## src/rtl/fm_recv.sv

```systemverilog
// FM receive discriminator: counts synchronized carrier rising edges per sample window
// and turns the deviation from CENTER into a squelched, offset-binary 10-bit audio sample.
module fm_recv #(
    parameter int SAMPLE_DIV  = 1000,
    parameter int CENTER      = 100,
    parameter int GAIN        = 2,
    parameter int SQUELCH_MIN = 10
) (
    input  logic        clk,
    input  logic        rst_n,
    input  logic        fm_in,
    output logic [9:0]  audio_out,
    output logic        audio_valid,
    output logic        carrier_ok,
    output logic [15:0] freq_count
);

    localparam int                CW       = (SAMPLE_DIV > 2) ? $clog2(SAMPLE_DIV) : 2;
    localparam logic [CW-1:0]     WIN_LAST = CW'(SAMPLE_DIV - 1);
    localparam logic signed [17:0] CENTER_S = 18'(CENTER);
    localparam logic [15:0]       SQ_MIN   = 16'(SQUELCH_MIN);

    logic          s1_q, s2_q, s3_q;
    logic          edge_pulse;
    logic [CW-1:0] win_cnt_q, win_cnt_d;
    logic [15:0]   acc_q, acc_d, acc_inc;
    logic [15:0]   snap_q, snap_d;
    logic          snap_vld_q, snap_vld_d;
    logic          terminal;

    logic signed [17:0] diff;
    logic signed [24:0] scaled;
    logic signed [9:0]  clamp_s;
    logic [9:0]         audio_d;
    logic               ok_d;

    logic [9:0]  audio_q;
    logic        valid_q;
    logic        ok_q;
    logic [15:0] freq_q;

    assign edge_pulse = s2_q & ~s3_q;
    assign terminal   = (win_cnt_q == WIN_LAST);

    always_comb begin
        acc_inc    = (acc_q == 16'hFFFF) ? acc_q : acc_q + 16'(edge_pulse);
        win_cnt_d  = terminal ? '0 : win_cnt_q + CW'(1);
        // The terminal-cycle edge belongs to the closing window, so the fresh window starts at 0.
        acc_d      = terminal ? 16'd0 : acc_inc;
        snap_d     = terminal ? acc_inc : snap_q;
        snap_vld_d = terminal;
    end

    always_comb begin
        diff   = $signed({2'b00, snap_q}) - CENTER_S;
        scaled = $signed({{7{diff[17]}}, diff}) <<< GAIN;
        if (scaled > 25'sd511) begin
            clamp_s = 10'sd511;
        end else if (scaled < -25'sd512) begin
            clamp_s = -10'sd512;
        end else begin
            clamp_s = scaled[9:0];
        end
        ok_d    = (snap_q >= SQ_MIN);
        // Offset binary: adding 512 to a 10-bit two's complement value flips its MSB.
        audio_d = ok_d ? ({~clamp_s[9], clamp_s[8:0]}) : 10'd512;
    end

    always_ff @(posedge clk or negedge rst_n) begin
        if (!rst_n) begin
            s1_q       <= 1'b0;
            s2_q       <= 1'b0;
            s3_q       <= 1'b0;
            win_cnt_q  <= '0;
            acc_q      <= 16'd0;
            snap_q     <= 16'd0;
            snap_vld_q <= 1'b0;
        end else begin
            s1_q       <= fm_in;
            s2_q       <= s1_q;
            s3_q       <= s2_q;
            win_cnt_q  <= win_cnt_d;
            acc_q      <= acc_d;
            snap_q     <= snap_d;
            snap_vld_q <= snap_vld_d;
        end
    end

    always_ff @(posedge clk or negedge rst_n) begin
        if (!rst_n) begin
            audio_q <= 10'd512;
            valid_q <= 1'b0;
            ok_q    <= 1'b0;
            freq_q  <= 16'd0;
        end else begin
            valid_q <= snap_vld_q;
            if (snap_vld_q) begin
                audio_q <= audio_d;
                ok_q    <= ok_d;
                freq_q  <= snap_q;
            end
        end
    end

    assign audio_out   = audio_q;
    assign audio_valid = valid_q;
    assign carrier_ok  = ok_q;
    assign freq_count  = freq_q;

endmodule

```

## config.mk

```make
export PLATFORM = ihp-sg13g2
export DESIGN_NAME = fm_recv
export DESIGN_NICKNAME = d
export VERILOG_FILES = /design/src/rtl/fm_recv.sv
export SDC_FILE = /design/constraint.sdc
export NUM_CORES = 1
export LEC_CHECK = 0
export BUFFER_PORTS_ARGS = -buffer_cell sg13g2_buf_2
export CAP_MARGIN = 25
export CORE_UTILIZATION = 50
export DETAILED_ROUTE_END_ITERATION = 8
export GPL_ROUTABILITY_DRIVEN = 0
export GPL_TIMING_DRIVEN = 0
export HOLD_SLACK_MARGIN = 0.15
export PLACE_DENSITY_LB_ADDON = 0.1
export SYNTH_ARGS = -nofsm -noshare
export SYNTH_HDL_FRONTEND = slang
export SYNTH_SLANG_ARGS = --single-unit
```

## constraint.sdc

```tcl
create_clock -name clk -period 1.6 [get_ports clk]
set_input_delay 0.32 -clock clk [delete_from_list [all_inputs] [get_ports clk]]
set_output_delay 0.32 -clock clk [all_outputs]
set_load 0.05 [all_outputs]
```

==> results.yml <==
sta:
  setup_viol: 0
  drv_fanout: 1
  period_share: 0.9264
  finClkSkew_ps: 10.21
  worst_slew_pin_slew_ps: 394.6
  timing.final.hold_violations: 0
  period_needed_ps: 1482
  grt_setup_unrepaired: "false"
  fmax_mhz: 674.6
  setup_tns_ps: 0
  slew-limit-headroom: 0.8426
  finalMaxSlewViolations: 0
drt:
  via_count: 2232
  wl_mm: 8.785
  drc_errors: 0
  drtIter0Drc: 120
  drt_first_pass_iters: 4
  postRouteAntennaNets: 0
  avgViaCountPerCell: 6.149
  avgRoutedWirePerCell_um: 24.20
clocking:
  cts-htree-levels: 4
  cts_tree: "done"
  numCtsBuffers: 17
  cts.sinks: 73
  clock_latency_ps: 340
  clkTransAtPathRegs_ps: 30
  clockRootBuffer: "buf_4"
  cts_buffer_depth: 2
worst_setup_path:
  startpoint: "win_cnt_q[0]"
  crit_path_end_kind: "flop"
  cp-start-kind: "flop"
  crit_type: "reg2reg"
  rrSetupSlack_ps: 120
  reg2regPathDepth: 10
  crit_fanout: 8
  arrival_ps: 1680
  reg2reg_to: "snap_q[12]"
  crit_end: "snap_q[12]"
  crit_required_ps: 1800
  reg2reg_from: "win_cnt_q[0]"
place:
  hpwl_mm: 6.429
  placed_area_um2: 6145
  port_buffers: 30
cells_and_area:
  n_antenna_cell: 0
  multi_input_area_um2: 1983
  fillers: 546
  seqCellArea_um2: 3576
  layout_commonest_cell: "dfrbpq_1"
  fin_area_um2: 6613
  final_cell_mix: "73 x dfrbpq_1, 39 x buf_2, 39 x nor2_1"
  drive_gt1_frac: 0.1680
  fin_nets: 361
  area_growth_pct: 15.46
logic_synthesis:
  yosysSeqAreaShare: 0.6243
  ys_seq_elements: 73
  synth_cell_type_count: 25
  syn_nets: 289
  syn_area_um2: 5728
  synth_cells: 286
  avgSynthCellArea_um2: 20.03
  yosysWarnings: 1
grt:
  overflow: 0
  grt_pass1_vias: 2355
  grt_pass1_wl_mm: 14.31
  grt_usage: 0.06381
  antenna_found_initial: 0
  grt_max_degree: 17
power:
  ir_drop_uv: 4417
  pwr_density_cell_nw_per_um2: 599.1
  p_leak_nw: 306.6
die:
  tap_cells: 0
  die_h_um: 142.0
  core_area_um2: 10880
  initial_core_util: 0.5267
  die_w_um: 142.0
  die_area_um2: 20170
  io_pins: 31
  rows: 27
flow_run:
  drv_cap: 0
outcome:
  status: "complete, but fails checks"
  violations: "max-fanout violations"
hold_path:
  hp-class: "reg2reg"
  whs_path_depth: 0
layer usage:
metal | vias up | routed length, µm | GRT usage | part of all wire
Metal3 | 17 | 4022 | 0.1026 | 0.46
Metal4 | 0 | 62 | 0 | 0.0071
Metal2 | 1033 | 4700 | 0.1587 | 0.54
Metal5 | - | 0 | 0 | 0
Metal1 | 1182 | - | - | -
critical path, stage by stage (launching register included):
cell and delay (ps):
dfrbpq_1 210, and3_1 130, buf_2 110, nand4_1 170
nor3_2 150, buf_8 100, buf_2 120, buf_2 110
buf_2 120, nor2_1 50, a21oi_1 70
kinds of logic (layout without fill, tap and decap cells):
logic type / count (synthesis) / after routing / synth area share
XOR/XNOR: 21 / 21 / 0.05322
flip-flops: 73 / 73 / 0.6243
buffers and inverters: 22 / 99 / 0.02946
AND/OR/NAND/NOR: 104 / 104 / 0.1587
AO/OA/AOI/OAI: 48 / 48 / 0.07729
multiplexers: 18 / 18 / 0.05702
cell type report:
class / instances / area share
flip-flops and latches: 73 / 0.5407
plain buffers: 13 / 0.01811
clock buffers: 17 / 0.05926
clock inverters: 7 / 0.005761
multi-input cells: 191 / 0.2999
inverters: 9 / 0.007407
repair buffers: 53 / 0.06886
power by group:
group | internal [mW] | switching [mW] | total (mW)
sequential | 2.54 | 0.0333 | 2.57
combinational | 0.0539 | 0.0860 | 0.140
clock | 0.766 | 0.483 | 1.25
total | 3.36 | 0.602 | 3.96
cells in the mapped netlist:
cell type / n / area, µm²
nor4_2: 1 / 21.77
buf_2: 5 / 45.36
nor4_1: 6 / 65.32
a21oi_1: 29 / 263.1
o21ai_1: 17 / 154.2
nand2_1: 19 / 137.9
and3_1: 3 / 38.10
buf_8: 1 / 23.59
xor2_1: 7 / 101.6
a21o_1: 2 / 25.40
nand4_1: 8 / 87.09
xnor2_1: 14 / 203.2
nor2b_1: 5 / 45.36
nand3_1: 5 / 45.36
nor2b_2: 1 / 12.70
nor2_1: 39 / 283.0
nor3_1: 6 / 54.43
mux2_1: 18 / 326.6
buf_1: 7 / 50.80
inv_1: 9 / 48.99
nor3_2: 2 / 32.66
nand3b_1: 1 / 12.70
and2_1: 2 / 18.14
nand2b_1: 6 / 54.43
dfrbpq_1: 73 / 3576
flip-flops by register name (all words and copies together) (netlist names):
register / cells
acc_q: 16
audio_out: 9
audio_valid: 1
carrier_ok: 1
freq_count: 16
s1_q: 1
s2_q: 1
s3_q: 1
snap_q: 16
snap_vld_q: 1
win_cnt_q: 10
worst min path at each step:
stage	to	slack, ps	start
final	s2_q	200	s1_q
after global routing	s2_q	210	s1_q
after CTS	s2_q	200	s1_q
after detailed placement	s2_q	190	s1_q
after global placement	s2_q	190	s1_q
after floorplan	s2_q	180	s1_q
what timing repair did:
item | CTS | global route
endpoints found under the setup margin | 31 | 19
endpoints found under the hold margin | 1 | 0
resized for setup | 1 | 3
setup buffers | 1 | 1
pin swaps | 1 | 0
hold buffers | 1 | 0
through the flow:
| stage | instances | power (mW) | hold WS, ps | worst slack, ps | util |
|---|---|---|---|---|---|
| after CTS | 362 | 3.985 | 197.9 | 71.54 | 0.6069 |
| after detailed placement | 336 | 2.735 | 188.9 | -51.52 | 0.5651 |
| after floorplan | 286 | 2.676 | 183.6 | 407.4 | - |
| final | 363 | 3.962 | 196.8 | 117.7 | 0.6081 |
| after global routing | 363 | 4.095 | 207.0 | 0.9520 | 0.6081 |
| after global placement | 316 | 2.721 | 185.1 | 140.2 | 0.5517 |
(Power assumes the default switching activity.)
